## config.mk

```make
export PLATFORM = ihp-sg13g2
export DESIGN_NAME = wishbone_primary_port_flat
export DESIGN_NICKNAME = d
export VERILOG_FILES = /design/src/rtl/wishbone_pkg.sv /design/src/rtl/wishbone_if.sv /design/src/rtl/wishbone_primary_port.sv /design/src/flat_wrapper.sv
export SDC_FILE = /design/constraint.sdc
export NUM_CORES = 1
export LEC_CHECK = 0
export BUFFER_PORTS_ARGS = -buffer_cell sg13g2_buf_2
export CORE_MARGIN = 22
export CORE_UTILIZATION = 45
export DETAILED_ROUTE_END_ITERATION = 8
export GPL_ROUTABILITY_DRIVEN = 0
export PLACE_DENSITY = 0.81
export SYNTH_ARGS = -nofsm -noshare
export SYNTH_HDL_FRONTEND = slang
export SYNTH_SLANG_ARGS = --single-unit
```

## constraint.sdc

```tcl
create_clock -name clock -period 2.7 [get_ports clock]
set_input_delay 0.135 -clock clock [delete_from_list [all_inputs] [get_ports clock]]
set_output_delay 0.135 -clock clock [all_outputs]
set_load 0.01 [all_outputs]
```

## src/rtl/wishbone_pkg.sv

```systemverilog
// Shared Wishbone definitions for the primary port and its bus interface.
// Holds the bus widths, the access-size encoding, and the helpers that turn
// an access size into byte selects and a raw read word into an extended load.
package wishbone_pkg;

   localparam int WB_AW = 32;
   localparam int WB_DW = 32;
   localparam int WB_SW = WB_DW / 8;

   typedef enum logic [1:0] {
      SIZE_BYTE = 2'd0,
      SIZE_HALF = 2'd1,
      SIZE_WORD = 2'd2
   } access_size_t;

   // Lanes are address-relative, so selects are always low-aligned.
   // Encoding 3 is not a named size and falls through to a full word.
   function automatic logic [WB_SW-1:0] sel_from_size(input access_size_t size);
      logic [WB_SW-1:0] sel;
      case (size)
         SIZE_BYTE: sel = {{(WB_SW-1){1'b0}}, 1'b1};
         SIZE_HALF: sel = {{(WB_SW-2){1'b0}}, 2'b11};
         SIZE_WORD: sel = {WB_SW{1'b1}};
         default:   sel = {WB_SW{1'b1}};
      endcase
      return sel;
   endfunction

   // Expands each select bit into a byte-wide mask for the data lanes.
   function automatic logic [WB_DW-1:0] mask_from_sel(input logic [WB_SW-1:0] sel);
      logic [WB_DW-1:0] mask;
      for (int i = 0; i < WB_SW; i++) begin
         mask[8*i +: 8] = {8{sel[i]}};
      end
      return mask;
   endfunction

   // Fills the bytes above the access size with the sign bit of the top
   // selected byte, or with zero for unsigned loads.
   function automatic logic [WB_DW-1:0] extend_load(input logic [WB_DW-1:0] data,
                                                    input access_size_t      size,
                                                    input logic              is_unsigned);
      logic [WB_DW-1:0] result;
      case (size)
         SIZE_BYTE: result = {{(WB_DW-8){data[7] & ~is_unsigned}}, data[7:0]};
         SIZE_HALF: result = {{(WB_DW-16){data[15] & ~is_unsigned}}, data[15:0]};
         SIZE_WORD: result = data;
         default:   result = data;
      endcase
      return result;
   endfunction

endpackage

```

## src/rtl/wishbone_if.sv

```systemverilog
// Classic Wishbone bus bundle.
// Signals: cyc/stb (cycle and strobe), we (write enable), sel (byte selects),
// addr (byte address), dat_o_p (primary-to-secondary data),
// dat_i_p (secondary-to-primary data), ack (secondary acknowledge).
// Modports: primary (initiator side) and secondary (target side).
interface wishbone_if;
   import wishbone_pkg::*;

   logic             cyc;
   logic             stb;
   logic             we;
   logic [WB_SW-1:0] sel;
   logic [WB_AW-1:0] addr;
   logic [WB_DW-1:0] dat_o_p;
   logic [WB_DW-1:0] dat_i_p;
   logic             ack;

   modport primary (
      output cyc, stb, we, sel, addr, dat_o_p,
      input  dat_i_p, ack
   );

   modport secondary (
      input  cyc, stb, we, sel, addr, dat_o_p,
      output dat_i_p, ack
   );

endinterface

```

## src/rtl/wishbone_primary_port.sv

```systemverilog
// Wishbone primary port: turns one core load/store request into one classic
// Wishbone cycle, with one transaction outstanding at a time.
// Ports:
//   clock, reset            rising-edge clock, asynchronous active-high reset
//   req_valid/req_ready     core request handshake
//   req_we/size/unsigned    store flag, access size, zero-extend flag for loads
//   req_addr/req_wdata      byte address and right-aligned store data
//   rsp_valid/rdata/err     one-cycle response pulse, extended load data, timeout flag
//   wb_if_p                 Wishbone primary modport
// All outputs come straight from flops. A cycle that sees no ack within
// TIMEOUT_CYCLES bus cycles is abandoned and answered with rsp_err.
module wishbone_primary_port
   import wishbone_pkg::*;
#(
   parameter int TIMEOUT_CYCLES = 16
) (
   input  logic             clock,
   input  logic             reset,
   input  logic             req_valid,
   output logic             req_ready,
   input  logic             req_we,
   input  logic [1:0]       req_size,
   input  logic             req_unsigned,
   input  logic [WB_AW-1:0] req_addr,
   input  logic [WB_DW-1:0] req_wdata,
   output logic             rsp_valid,
   output logic [WB_DW-1:0] rsp_rdata,
   output logic             rsp_err,
   wishbone_if.primary      wb_if_p
);

   localparam int TW = $clog2(TIMEOUT_CYCLES) + 1;
   localparam logic [TW-1:0] TIMER_LAST = TW'(TIMEOUT_CYCLES - 1);
   localparam logic [TW-1:0] TIMER_ONE  = TW'(1);

   localparam logic [1:0] ST_IDLE = 2'd0;
   localparam logic [1:0] ST_BUS  = 2'd1;
   localparam logic [1:0] ST_RESP = 2'd2;

   logic [1:0]       state_q,     state_d;
   logic             cyc_q,       cyc_d;
   logic             we_q,        we_d;
   logic [WB_SW-1:0] sel_q,       sel_d;
   logic [WB_AW-1:0] addr_q,      addr_d;
   logic [WB_DW-1:0] dat_o_q,     dat_o_d;
   logic [TW-1:0]    timer_q,     timer_d;
   access_size_t     size_q,      size_d;
   logic             unsigned_q,  unsigned_d;
   logic             req_ready_q, req_ready_d;
   logic             rsp_valid_q, rsp_valid_d;
   logic             rsp_err_q,   rsp_err_d;
   logic [WB_DW-1:0] rsp_rdata_q, rsp_rdata_d;

   logic [WB_SW-1:0] req_sel_s;

   // Byte selects for the incoming request, used when it is accepted.
   always_comb begin
      req_sel_s = sel_from_size(access_size_t'(req_size));
   end

   // Next-state logic for the transaction FSM, bus outputs and response.
   always_comb begin
      state_d     = state_q;
      cyc_d       = cyc_q;
      we_d        = we_q;
      sel_d       = sel_q;
      addr_d      = addr_q;
      dat_o_d     = dat_o_q;
      timer_d     = timer_q;
      size_d      = size_q;
      unsigned_d  = unsigned_q;
      req_ready_d = req_ready_q;
      rsp_valid_d = 1'b0;
      rsp_err_d   = 1'b0;
      rsp_rdata_d = {WB_DW{1'b0}};

      case (state_q)
         ST_IDLE: begin
            if (req_valid) begin
               state_d     = ST_BUS;
               cyc_d       = 1'b1;
               we_d        = req_we;
               sel_d       = req_sel_s;
               addr_d      = req_addr;
               // Loads put nothing on the write lanes; stores zero unselected bytes.
               if (req_we) begin
                  dat_o_d = req_wdata & mask_from_sel(req_sel_s);
               end else begin
                  dat_o_d = {WB_DW{1'b0}};
               end
               size_d      = access_size_t'(req_size);
               unsigned_d  = req_unsigned;
               timer_d     = {TW{1'b0}};
               req_ready_d = 1'b0;
            end else begin
               req_ready_d = 1'b1;
            end
         end

         ST_BUS: begin
            // ack is checked first so that an ack on the expiry cycle still wins.
            if (wb_if_p.ack || (timer_q == TIMER_LAST)) begin
               state_d     = ST_RESP;
               cyc_d       = 1'b0;
               we_d        = 1'b0;
               sel_d       = {WB_SW{1'b0}};
               addr_d      = {WB_AW{1'b0}};
               dat_o_d     = {WB_DW{1'b0}};
               rsp_valid_d = 1'b1;
               if (wb_if_p.ack) begin
                  rsp_err_d = 1'b0;
                  if (we_q) begin
                     rsp_rdata_d = {WB_DW{1'b0}};
                  end else begin
                     rsp_rdata_d = extend_load(wb_if_p.dat_i_p, size_q, unsigned_q);
                  end
               end else begin
                  rsp_err_d   = 1'b1;
                  rsp_rdata_d = {WB_DW{1'b0}};
               end
            end else begin
               timer_d = timer_q + TIMER_ONE;
            end
         end

         ST_RESP: begin
            state_d     = ST_IDLE;
            req_ready_d = 1'b1;
         end

         default: begin
            state_d     = ST_IDLE;
            cyc_d       = 1'b0;
            we_d        = 1'b0;
            sel_d       = {WB_SW{1'b0}};
            addr_d      = {WB_AW{1'b0}};
            dat_o_d     = {WB_DW{1'b0}};
            timer_d     = {TW{1'b0}};
            req_ready_d = 1'b1;
         end
      endcase
   end

   // State and output registers; reset drops the bus immediately.
   always_ff @(posedge clock or posedge reset) begin
      if (reset) begin
         state_q     <= ST_IDLE;
         cyc_q       <= 1'b0;
         we_q        <= 1'b0;
         sel_q       <= {WB_SW{1'b0}};
         addr_q      <= {WB_AW{1'b0}};
         dat_o_q     <= {WB_DW{1'b0}};
         timer_q     <= {TW{1'b0}};
         size_q      <= SIZE_BYTE;
         unsigned_q  <= 1'b0;
         req_ready_q <= 1'b1;
         rsp_valid_q <= 1'b0;
         rsp_err_q   <= 1'b0;
         rsp_rdata_q <= {WB_DW{1'b0}};
      end else begin
         state_q     <= state_d;
         cyc_q       <= cyc_d;
         we_q        <= we_d;
         sel_q       <= sel_d;
         addr_q      <= addr_d;
         dat_o_q     <= dat_o_d;
         timer_q     <= timer_d;
         size_q      <= size_d;
         unsigned_q  <= unsigned_d;
         req_ready_q <= req_ready_d;
         rsp_valid_q <= rsp_valid_d;
         rsp_err_q   <= rsp_err_d;
         rsp_rdata_q <= rsp_rdata_d;
      end
   end

   assign req_ready       = req_ready_q;
   assign rsp_valid       = rsp_valid_q;
   assign rsp_err         = rsp_err_q;
   assign rsp_rdata       = rsp_rdata_q;
   assign wb_if_p.cyc     = cyc_q;
   assign wb_if_p.stb     = cyc_q;
   assign wb_if_p.we      = we_q;
   assign wb_if_p.sel     = sel_q;
   assign wb_if_p.addr    = addr_q;
   assign wb_if_p.dat_o_p = dat_o_q;

endmodule
```

## src/flat_wrapper.sv

```systemverilog
// flat-port wrapper written by rule: the top's interface ports become plain ports
module wishbone_primary_port_flat import wishbone_pkg::*;
#(
   parameter int TIMEOUT_CYCLES = 16
)
  (clock, reset, req_valid, req_ready, req_we, req_size, req_unsigned, req_addr, req_wdata, rsp_valid, rsp_rdata, rsp_err, wb_if_p_cyc, wb_if_p_stb, wb_if_p_we, wb_if_p_sel, wb_if_p_addr, wb_if_p_dat_o_p, wb_if_p_dat_i_p, wb_if_p_ack);
  wishbone_if wb_if_p_i ();
  input  logic clock;
  input  logic reset;
  input  logic req_valid;
  output logic req_ready;
  input  logic req_we;
  input  logic [1:0] req_size;
  input  logic req_unsigned;
  input  logic [WB_AW-1:0] req_addr;
  input  logic [WB_DW-1:0] req_wdata;
  output logic rsp_valid;
  output logic [WB_DW-1:0] rsp_rdata;
  output logic rsp_err;
  output wire logic [$bits(wb_if_p_i.cyc)-1:0] wb_if_p_cyc;
  output wire logic [$bits(wb_if_p_i.stb)-1:0] wb_if_p_stb;
  output wire logic [$bits(wb_if_p_i.we)-1:0] wb_if_p_we;
  output wire logic [$bits(wb_if_p_i.sel)-1:0] wb_if_p_sel;
  output wire logic [$bits(wb_if_p_i.addr)-1:0] wb_if_p_addr;
  output wire logic [$bits(wb_if_p_i.dat_o_p)-1:0] wb_if_p_dat_o_p;
  input wire logic [$bits(wb_if_p_i.dat_i_p)-1:0] wb_if_p_dat_i_p;
  input wire logic [$bits(wb_if_p_i.ack)-1:0] wb_if_p_ack;
  assign wb_if_p_cyc = wb_if_p_i.cyc;
  assign wb_if_p_stb = wb_if_p_i.stb;
  assign wb_if_p_we = wb_if_p_i.we;
  assign wb_if_p_sel = wb_if_p_i.sel;
  assign wb_if_p_addr = wb_if_p_i.addr;
  assign wb_if_p_dat_o_p = wb_if_p_i.dat_o_p;
  assign wb_if_p_i.dat_i_p = wb_if_p_dat_i_p;
  assign wb_if_p_i.ack = wb_if_p_ack;
  wishbone_primary_port #(.TIMEOUT_CYCLES(TIMEOUT_CYCLES)) u_core (.clock(clock), .reset(reset), .req_valid(req_valid), .req_ready(req_ready), .req_we(req_we), .req_size(req_size), .req_unsigned(req_unsigned), .req_addr(req_addr), .req_wdata(req_wdata), .rsp_valid(rsp_valid), .rsp_rdata(rsp_rdata), .rsp_err(rsp_err), .wb_if_p(wb_if_p_i));
endmodule
```

==> reports/summary.txt, run 1 <==
Vias = 4537
Complex-gate fraction of the synthesized area = 0.1058
Startpoint Class = register
Slew headroom = 0.7018
Kind of critical path = reg -> reg
Total track usage = 0.1045
Core Rows = 36
Die height = 183.1 um
DP HPWL = 16910 um
HP Class = in -> reg
Capturing point of the worst reg2reg path = u_core.wb_if_p.dat_o_p[7]$_DFFE_PP0P_
Proportion of synthesized area in mux cells = 0.07500
CTS tree = done
Tightest Pin Transition = 0.7476 ns
Vias in the first global route = 4579
Die area = 0.03353 mm^2
Mapped Area = 0.008709 mm^2
XOR/XNOR share of the synthesized area = 0
Crit path arrival time = 2.08 ns
Peak fanout along the critical path = 8
Worst skew pair latency = 0.37 ns
DP Area = 0.01069 mm^2
Worst vdd ir = 0.005989 V
Post-route minimum period = 1.842 ns
Clock skew = 0.01511 ns
# H-tree levels = 5
Critical Path RT = 2.94 ns
Final setup fails = 0
Top cell type by total area after synthesis = dfrbpq_1
RSZ-0062 raised after global routing = false
Ys Warns = 1
Clock Sinks = 113
WHS = 0.01684 ns
Sequential Power Share = 0.446
Fraction of layout cells with a size suffix above 1 = 0.3368
Hold Fails Final Rpt = 0
Worst hold stages = 3
Initial Utilization = 0.4614
Setup tns final = 0 ns
WL final = 26300 um
Cells after Synth = 422
DIE WIDTH = 183.1 um
Hold Path End = u_core.wb_if_p.addr[20]$_DFFE_PP0P_
Achievable clock frequency = 542.8 MHz
Simple-Gate Fraction of Synth Area = 0.1463
Post-synth top area share = 0.6356
Worst R2R Setup Slack = 0.86 ns
Num CTS Buffers = 49
Max_cap viols = 0
Largest net degree at the start of global routing = 17
Net Sw Frac = 0.2238
Fin crit share = 0.6823
R2r worst-path depth = 6
# resized after CTS = 0
Ranking of synthesized cells by area = dfrbpq_1 64%, mux2_1 7.5%, and2_1 6.5%
IO buf count = 209
Pins Over Slew Limit = 0
1st-iter DRT viols = 329
Vias/cell = 5.900
#FFs+latches synth = 113
Antenna Nets Post-Route = 0
N_taps = 0
CP endpoint kind = register
Mapped Avg Cell Area = 20.64 um^2
Core Box Area = 0.01888 mm^2
Unique masters post-synth = 25
LEAKAGE = 495.2 nW
Outcome = finished, violations left
R2R Path Start = u_core.state_q[0]$_DFFE_PP0P_
Power density over the cells = 489.8 mW/mm^2
Clk pin slew, worst setup/hold paths = 0.03 ns
Area grow syn2layout = 51.29%
Residual DRC = 0
Initial antenna violation count = 0
Failing checks = max-fanout violations
Syn_nets = 526
CTS max path bufs = 3
Largest family of logic cells by synthesized area = simple AND/OR/NAND/NOR gates
First-pass GRT wire length = 37840 um
GR Overflow Total = 0
Clk pwr share = 0.391
Internal = 5.008 mW
Pins over their fanout limit = 1
Routed WL per cell = 34.20 um
Logic pwr share = 0.163
Drt pass-1 iters = 4
Layout Nets = 860
Finished Cell Area = 0.01318 mm^2
Psw = 1.444 mW
Register area share after synthesis = 0.6356
Root buf cell = buf_8
I/O pins = 210
Hold path startpoint = req_addr[20]
N_diodes = 0
-- cell usage after synthesis --
library cell and instances:
buf_2 6, or4_1 1, buf_8 2, a21o_1 23, nor2_1 11, or3_1 2
nand3_1 2, nor2b_1 3, or2_1 2, nor3_1 5, mux2_1 36, nor4_2 1
nand3b_1 2, buf_4 1, nand2b_1 5, a21oi_1 41, o21ai_1 26, inv_1 9
nor4_1 1, dfrbpq_1 113, and2_1 62, and3_1 11, nand2_1 33, a22oi_1 2
buf_1 22
-- cell type report --
class | count | area (um^2)
clock buffer | 49 | 1504
clock inverter | 15 | 81.65
fill | 775 | 5701
inverter | 9 | 48.99
multi-input combinational | 269 | 2849
sequential | 113 | 5536
timing repair buffer | 314 | 3157
-- through the flow --
step                        util  cells  power, mW  worst slack [ns]
after global placement    0.5664    650      3.823            0.9740
after global routing      0.6980    769      6.681            0.7351
final                     0.6980    769      6.453            0.8577
after detailed placement  0.5664    650      3.852            0.8913
after CTS                 0.6971    768      6.414            0.8574
after floorplan                -    422      3.427            0.4185
-- worst max-delay path, cell delays in order, from the launching register on --
cell	delay [ns]
dfrbpq_1	0.22
buf_1	0.14
nand2b_1	0.18
o21ai_1	0.43
buf_1	0.26
buf_1	0.26
mux2_1	0.23
-- layout by cell type, fill, tap and decap left out --
cell type | netlist | layout
o21ai_1 | 26 | 26
nor2_1 | 11 | 11
a21o_1 | 23 | 23
buf_8 | 2 | 33
dfrbpq_1 | 113 | 113
nor4_1 | 1 | 1
nor3_1 | 5 | 5
mux2_1 | 36 | 36
inv_1 | 9 | 24
or2_1 | 2 | 2
nor4_2 | 1 | 1
or3_1 | 2 | 2
nand2b_1 | 5 | 5
and3_1 | 11 | 11
or4_1 | 1 | 1
nand3b_1 | 2 | 2
buf_16 | 0 | 16
nand2_1 | 33 | 33
nor2b_1 | 3 | 3
nand3_1 | 2 | 2
a21oi_1 | 41 | 41
buf_1 | 22 | 50
and2_1 | 62 | 62
buf_2 | 6 | 209
dlygate4sd3_1 | 0 | 55
a22oi_1 | 2 | 2
-- state kept, by name (all words and copies together), names as in the netlist --
register,cells
u_core.req_ready,1
u_core.wb_if_p.we,1
u_core.rsp_valid,1
u_core.rsp_err,1
u_core.wb_if_p.addr,32
u_core.timer_q,5
u_core.wb_if_p.sel,3
u_core.size_q,2
u_core.rsp_rdata,32
u_core.wb_if_p.dat_o_p,32
u_core.state_q,2
u_core.unsigned_q,1
-- timing repair --
item | in CTS | in global routing
hold endpoints to repair | 54 | 1
hold buffers | 54 | 1
setup buffers | 0 | 0
-- worst max-delay path by stage --
stage | startpoint | endpoint | slack (ns) | cells past startpoint
after floorplan | reset | u_core.req_ready$_DFFE_PP1N_ | 0.42 | 1
after global placement | u_core.state_q[0]$_DFFE_PP0P_ | u_core.wb_if_p.dat_o_p[7]$_DFFE_PP0P_ | 0.97 | 6
after detailed placement | u_core.state_q[0]$_DFFE_PP0P_ | u_core.wb_if_p.dat_o_p[6]$_DFFE_PP0P_ | 0.89 | 6
after CTS | u_core.state_q[0]$_DFFE_PP0P_ | u_core.wb_if_p.dat_o_p[8]$_DFFE_PP0P_ | 0.86 | 6
after global routing | u_core.state_q[0]$_DFFE_PP0P_ | u_core.wb_if_p.dat_o_p[5]$_DFFE_PP0P_ | 0.74 | 6
final | u_core.state_q[0]$_DFFE_PP0P_ | u_core.wb_if_p.dat_o_p[7]$_DFFE_PP0P_ | 0.86 | 6
-- power by group through the flow --
stage / registers [mW] / clock network, mW / logic (mW)
after detailed placement: 2.88 / 0 / 0.969
after global placement: 2.88 / 0 / 0.945
after floorplan: 2.91 / 0 / 0.517
final: 2.88 / 2.53 / 1.05
after global routing: 2.90 / 2.64 / 1.14
after CTS: 2.87 / 2.51 / 1.03
-- layer usage --
layer | global-route usage | wire, um | up-vias
Metal1 | - | - | 2199
Metal2 | 0.2824 | 14290 | 2163
Metal3 | 0.1471 | 10690 | 175
Metal4 | 0.004994 | 1309 | 0
Metal5 | 0 | 0 | -
-- cells by family (layout without fill, tap and decap cells) --
family	after synthesis	in the layout
compound gates	92	92
mux	36	36
buf+inv	40	387
flops	113	113
simple gates	141	141
Power figures use the tool's default switching activity.
==> run 2: changes to the inputs <==
- PLACE_DENSITY: 0.81 -> 0.85
- clock period: 2.7 -> 1.6 ns (I/O delays scaled with it)
==> run 2 against run 1 <==
Effect of this change: the flow still finishes with violations (max-fanout violations); largest cell class unchanged; non-clock buffer count increased by 56; sequential share of layout area decreased by 2.5 points; clock power increased by 66%; highest routed layer is now Metal5; sequential power increased by 68%.
==> reports/summary.txt, run 2 (synthesis gave the netlist of run 1 again) <==
Pre-CTS WS = 0.2538 ns (was 0.8913 ns)
Largest net degree at the start of global routing = 17 (unchanged)
Fraction of layout cells with a size suffix above 1 = 0.3236 (was 0.3368)
IO buf count = 209 (unchanged)
Capturing point of the worst reg2reg path = u_core.wb_if_p.dat_o_p[27]$_DFFE_PP0P_ (was u_core.wb_if_p.dat_o_p[7]$_DFFE_PP0P_)
Post-CTS Repair Setup Buffers = 0 (unchanged)
CTS max path bufs = 3 (unchanged)
FILL cells = 717 (was 775)
# resized after CTS = 0 (unchanged)
Area grow syn2layout = 60.92% (was 51.29%)
Crit path depth = 5 (was 6)
RSZ-0062 raised after global routing = false (unchanged)
Crit path arrival time = 1.62 ns (was 2.08 ns)
Slew headroom = 0.8028 (was 0.7018)
Worst setup path endpoint = u_core.wb_if_p.dat_o_p[27]$_DFFE_PP0P_ (was u_core.wb_if_p.dat_o_p[7]$_DFFE_PP0P_)
Worst R2R Setup Slack = 0.22 ns (was 0.86 ns)
N_diodes = 0 (unchanged)
Hold Fails Final Rpt = 0 (unchanged)
I/O pins = 210 (unchanged)
Vias = 4789 (was 4537)
R2r worst-path depth = 5 (was 6)
Finished Cell Area = 0.01401 mm^2 (was 0.01318 mm^2)
GR Overflow Total = 0 (unchanged)
Critical Path Slowest Stage Cell = buf_1 (was o21ai_1)
Antenna Nets Post-Route = 0 (unchanged)
DR WL Metal4 = 1644 um (was 1309 um)
CP startpoint = u_core.state_q[0]$_DFFE_PP0P_ (unchanged)
Final core area utilization = 0.7424 (was 0.6980)
CTS tree = done (unchanged)
Pins over their fanout limit = 1 (unchanged)
Peak fanout along the critical path = 8 (unchanged)
Max_cap viols = 0 (unchanged)
# H-tree levels = 5 (unchanged)
Core Box Area = 0.01888 mm^2 (unchanged)
Die height = 183.1 um (unchanged)
N_taps = 0 (unchanged)
Clock skew = 0.007329 ns (was 0.01511 ns)
Residual DRC = 0 (unchanged)
Most frequent cells in the layout = 216 x buf_2, 113 x dfrbpq_1, 101 x dlygate4sd3_1 (was 209 x buf_2, 113 x dfrbpq_1, 62 x and2_1)
Final worst slack = 0.2150 ns (was 0.8577 ns)
Initial antenna violation count = 0 (unchanged)
Num CTS Buffers = 49 (unchanged)
Root buf cell = buf_8 (unchanged)
DP Area = 0.01078 mm^2 (was 0.01069 mm^2)
Metal3 WL = 10730 um (was 10690 um)
Max incr delay on CP = 0.23 ns (was 0.43 ns)
Failing checks = max-fanout violations (unchanged)
Setup tns final = 0 ns (unchanged)
DIE WIDTH = 183.1 um (unchanged)
Most common cell after layout, fill and taps aside = buf_2 (unchanged)
Fin crit share = 0.8656 (was 0.6823)
Initial Utilization = 0.4614 (unchanged)
Total track usage = 0.1093 (was 0.1045)
Family with the most delay on the worst path = buffers and inverters (unchanged)
First-pass GRT wire length = 40080 um (was 37840 um)
Final setup fails = 0 (unchanged)
Clock Sinks = 113 (unchanged)
Pins Over Slew Limit = 0 (unchanged)
Critical Path RT = 1.84 ns (was 2.94 ns)
Layout Nets = 916 (was 860)
Hold-fix buffer count after cts = 101 (was 54)
Seq. cell area = 0.005536 mm^2 (unchanged)
WL final = 27200 um (was 26300 um)
Vias/cell = 5.805 (was 5.900)
Vias in the first global route = 4884 (was 4579)
Die area = 0.03353 mm^2 (unchanged)
HP Class = in -> reg (unchanged)
Outcome = finished, violations left (unchanged)
DP HPWL = 17610 um (was 16910 um)
Power density over the cells = 779.9 mW/mm^2 (was 489.8 mW/mm^2)
Tightest Pin Transition = 0.4944 ns (was 0.7476 ns)
Clk pin slew, worst setup/hold paths = 0.02 ns (was 0.03 ns)
Core Rows = 36 (unchanged)
LEAKAGE = 461.1 nW (was 495.2 nW)
CP endpoint kind = register (unchanged)
Kind of critical path = reg -> reg (unchanged)
Routed WL per cell = 32.97 um (was 34.20 um)
Achievable clock frequency = 722.0 MHz (was 542.8 MHz)
Area of the multi-input gates = 0.002849 mm^2 (unchanged)
Worst vdd ir = 0.007525 V (was 0.005989 V)
Worst-path cell chain = nand2b_1 -> o21ai_1 -> buf_2 -> buf_1 -> mux2_1 (was buf_1 -> nand2b_1 -> o21ai_1 -> buf_1 -> buf_1 -> mux2_1)
WHS = 0.08068 ns (was 0.01684 ns)
CP bufs+invs = 2 (was 3)
DR top layer = Metal5 (was Metal4)
Worst skew pair latency = 0.36 ns (was 0.37 ns)
Post-route minimum period = 1.385 ns (was 1.842 ns)
Wire length on Metal2 = 14820 um (was 14290 um)
1st-iter DRT viols = 238 (was 329)
Drt pass-1 iters = 4 (unchanged)
Startpoint Class = register (unchanged)
R2R Path Start = u_core.state_q[0]$_DFFE_PP0P_ (unchanged)
[run 2: area by class of cell]
cell class,instances,share of cell area
repair buffers,370,0.2850
multi-input cells,269,0.2033
flip-flops and latches,113,0.3950
inverters,9,0.003625
clock buffers,49,0.1073
clock inverters,15,0.005826
[run 2: worst min path at each step]
stage | startpoint | endpoint | cells after the start
2_1_floorplan | wb_if_p_dat_i_p[0] | u_core.rsp_rdata[0]$_DFF_PP0_ | 1
3_3_place_gp | wb_if_p_dat_i_p[1] | u_core.rsp_rdata[1]$_DFF_PP0_ | 2
3_5_place_dp | wb_if_p_dat_i_p[0] | u_core.rsp_rdata[0]$_DFF_PP0_ | 2
4_1_cts | req_we | u_core.wb_if_p.we$_DFFE_PP0P_ | 4
5_1_grt | req_we | u_core.wb_if_p.we$_DFFE_PP0P_ | 4
6_report | req_we | u_core.wb_if_p.we$_DFFE_PP0P_ | 4
[run 2: routing by layer]
layer	up-vias	track usage
Metal1	2311	-
Metal2	2246	0.2972
Metal3	230	0.1479
Metal4	2	0.01107
Metal5	-	0
[run 2: worst reg2reg max path, stage by stage, from the launching register on]
cell      delay, ns
dfrbpq_1       0.21
nand2b_1       0.20
o21ai_1        0.21
buf_2          0.19
buf_1          0.23
mux2_1         0.22
[run 2: power breakdown]
part | internal, mW | total [mW] | switching (mW)
Sequential | 4.61 | 4.85 | 0.245
Clock | 2.99 | 4.19 | 1.21
Combinational | 0.931 | 1.88 | 0.950
Total | 8.52 | 10.9 | 2.40
[run 2: per-stage QoR]
step	power [mW]	std cells
after CTS	10.89	825
after detailed placement	6.548	660
final	10.93	825
after floorplan	5.770	422
after global routing	11.31	825
after global placement	6.465	660
==> run 3: changes to the inputs <==
- ABC_AREA: default -> 1
- PLACE_DENSITY: 0.85 -> 0.84
==> run 3 against run 2 <==
Effect of this change: largest power group unchanged; sequential cell count unchanged; first-iteration DRC count up 50%; synthesized area rose by 1.3%; sequential share of layout area fell by 0.40 points; the flow still finishes with violations (max-fanout violations); clock skew up 0.0024 ns; synthesized cell count grew 21%; count of clock-buffer cells in the layout is the same; setup slack better by 0.040 ns.
==> reports/summary.txt, run 3 <==
Setup tns final = 0 ns (unchanged)
Die area = 0.03387 mm^2 (was 0.03353 mm^2)
Routed WL per cell = 30.95 um (was 32.97 um)
Vias = 5252 (was 4789)
Mapped Area = 0.008823 mm^2 (was 0.008709 mm^2)
Unique masters post-synth = 20 (was 25)
Num CTS Buffers = 49 (unchanged)
N_taps = 0 (unchanged)
Clock Sinks = 113 (unchanged)
Most common cell after layout, fill and taps aside = buf_2 (unchanged)
N_diodes = 0 (unchanged)
Clk pin slew, worst setup/hold paths = 0.02 ns (about the same)
CTS max path bufs = 3 (unchanged)
#FFs+latches synth = 113 (unchanged)
Core Box Area = 0.01901 mm^2 (was 0.01888 mm^2)
Fin crit share = 0.8404 (was 0.8656)
Area grow syn2layout = 60.46% (was 60.92%)
Peak fanout along the critical path = 8 (unchanged)
Kind of critical path = reg -> reg (unchanged)
Most numerous cell in the Yosys netlist = nand2_1 (was dfrbpq_1)
Initial Utilization = 0.4642 (was 0.4614)
Slew headroom = 0.8446 (was 0.8028)
Placed cell count = 750 (was 660)
Metal3 WL = 11380 um (was 10730 um)
Logic pwr share = 0.173 (was 0.172)
Post-synth top cells = 164 x nand2_1, 113 x dfrbpq_1, 42 x nor2b_1 (was 113 x dfrbpq_1, 62 x and2_1, 41 x a21oi_1)
DP HPWL = 17900 um (was 17610 um)
IO buf count = 209 (unchanged)
Antenna Nets Post-Route = 0 (unchanged)
GR Overflow Total = 0 (unchanged)
Ranking of synthesized cells by area = dfrbpq_1 63%, nand2_1 13%, nor2b_1 4.3% (was dfrbpq_1 64%, mux2_1 7.5%, and2_1 6.5%)
Finished Layout Cells = 918 (was 825)
Internal = 8.376 mW (was 8.525 mW)
Pins over their fanout limit = 1 (unchanged)
1st-iter DRT viols = 357 (was 238)
Final core area utilization = 0.7448 (was 0.7424)
DR top layer = Metal4 (was Metal5)
CTS tree = done (unchanged)
RSZ-0062 raised after global routing = false (unchanged)
Core Rows = 36 (unchanged)
Mapped Avg Cell Area = 17.23 um^2 (was 20.64 um^2)
Sequential Power Share = 0.443 (was 0.444)
Initial antenna violation count = 0 (unchanged)
Clk pwr share = 0.384 (about the same)
Worst skew pair latency = 0.37 ns (was 0.36 ns)
Syn_nets = 616 (was 526)
Root buf cell = buf_8 (unchanged)
Critical Path RT = 1.84 ns (about the same)
Drt pass-1 iters = 5 (was 4)
Startpoint Class = register (unchanged)
Largest net degree at the start of global routing = 17 (unchanged)
Most frequent CP cell = nand3_1
Outcome = finished, violations left (unchanged)
Max_cap viols = 0 (unchanged)
Vias/cell = 5.721 (was 5.805)
Pins Over Slew Limit = 0 (unchanged)
Worst vdd ir = 0.01266 V (was 0.007525 V)
Max incr delay on CP = 0.21 ns (was 0.23 ns)
DR WL Metal4 = 2313 um (was 1644 um)
Register area share after synthesis = 0.6274 (was 0.6356)
Ys Warns = 1 (unchanged)
Layout Nets = 1009 (was 916)
Crit path arrival time = 1.58 ns (was 1.62 ns)
Post-route minimum period = 1.345 ns (was 1.385 ns)
Failing checks = max-fanout violations (unchanged)
Achievable clock frequency = 743.7 MHz (was 722.0 MHz)
Critical Path Slowest Stage Cell = dfrbpq_1 (was buf_1)
Prevailing post-synth register cell = dfrbpq_1 (unchanged)
Final setup fails = 0 (unchanged)
Top cell type by total area after synthesis = dfrbpq_1 (unchanged)
Post-synth top area share = 0.6274 (was 0.6356)
Tightest Pin Transition = 0.3897 ns (was 0.4944 ns)
Power density over the cells = 768.3 mW/mm^2 (was 779.9 mW/mm^2)
Total track usage = 0.1126 (was 0.1093)
Fraction of layout cells with a size suffix above 1 = 0.2908 (was 0.3236)
Pre-CTS WS = 0.2875 ns (was 0.2538 ns)
Worst-path cell chain = nand2_2 -> nor2b_2 -> nand3_1 -> nand3_1 -> buf_1 -> buf_2 -> buf_1 -> nand3_1 -> nand2_1 (was nand2b_1 -> o21ai_1 -> buf_2 -> buf_1 -> mux2_1)
Psw = 2.500 mW (was 2.405 mW)
WL final = 28420 um (was 27200 um)
CP endpoint kind = register (unchanged)
Most frequent cells in the layout = 211 x buf_2, 164 x nand2_1, 113 x dfrbpq_1 (was 216 x buf_2, 113 x dfrbpq_1, 101 x dlygate4sd3_1)
Worst R2R Setup Slack = 0.26 ns (was 0.22 ns)
Cells after Synth = 512 (was 422)
LEAKAGE = 462.5 nW (was 461.1 nW)
Final worst slack = 0.2553 ns (was 0.2150 ns)
Clock skew = 0.009702 ns (was 0.007329 ns)
Wire length on Metal2 = 14730 um (was 14820 um)
I/O pins = 210 (unchanged)
HP Class = in -> async (was in -> reg)
Die height = 184.0 um (was 183.1 um)
Vias in the first global route = 5302 (was 4884)
Hold Fails Final Rpt = 0 (unchanged)
First-pass GRT wire length = 41800 um (was 40080 um)
# H-tree levels = 5 (unchanged)
DIE WIDTH = 184.0 um (was 183.1 um)
Net Sw Frac = 0.2298 (was 0.2200)
Residual DRC = 0 (unchanged)
FILL cells = 711 (was 717)
[run 3: power groups by stage]
stage	Sequential, mW	Clock [mW]	Combinational, mW
3_5_place_dp	4.82	0	1.63
6_report	4.82	4.18	1.88
2_1_floorplan	4.89	0	0.795
4_1_cts	4.80	4.17	1.82
3_3_place_gp	4.80	0	1.59
5_1_grt	4.85	4.36	2.06
[run 3: cells by family after synthesis]
family | synth area share
flip-flops | 0.6274
buffers and inverters | 0.04915
AND/OR/NAND/NOR | 0.2926
AO/OA/AOI/OAI | 0.03085
[run 3: metrics by stage]
step / hold slack [ns] / cell area (um^2) / total power, mW
global placement: 0.2307 / 10870 / 6.394
floorplan: 0.1359 / 8825 / 5.683
finish: 0.006759 / 14160 / 10.88
global route: 0.01640 / 14160 / 11.27
CTS: 0.01103 / 14160 / 10.78
detailed placement: 0.2328 / 10870 / 6.449
[run 3: routing by layer]
layer / track usage / vias up
Metal1: - / 2560
Metal2: 0.2892 / 2411
Metal3: 0.1599 / 281
Metal4: 0.01908 / 0
Metal5: 0 / -
[run 3: final timing paths]
kind / startpoint / end / cells after the start
min in group clock: req_we / u_core.wb_if_p.we$_DFFE_PP0P_ / 4
max reg2reg: u_core.timer_q[0]$_DFFE_PP0P_ / u_core.wb_if_p.dat_o_p[24]$_DFFE_PP0P_ / 9
max: u_core.timer_q[0]$_DFFE_PP0P_ / u_core.wb_if_p.dat_o_p[24]$_DFFE_PP0P_ / 9
max in group asynchronous: reset / u_core.wb_if_p.addr[0]$_DFFE_PP0P_ / 4
min: reset / u_core.wb_if_p.dat_o_p[9]$_DFFE_PP0P_ / 2
min reg2reg: u_core.wb_if_p.addr[15]$_DFFE_PP0P_ / u_core.wb_if_p.addr[15]$_DFFE_PP0P_ / 2
[run 3: final cells by class]
type	count	area (um^2)	area share
timing repair buffer	380	4084	0.2885
clock buffer	49	1504	0.1062
inverter	17	97.98	0.006920
sequential	113	5536	0.3910
multi-input combinational	344	2854	0.2016
clock inverter	15	81.65	0.005767
[run 3: what timing repair did]
item                                   CTS  global route
endpoints found under the hold margin  102             0
hold buffers                           104             0
setup buffers                            0             0
resized for setup                        0             0
[run 3: critical path: cells and delay by family (launching register included)]
family	cells	cell delay (ns)
flops	1	0.21
buf+inv	3	0.50
simple gates	6	0.50
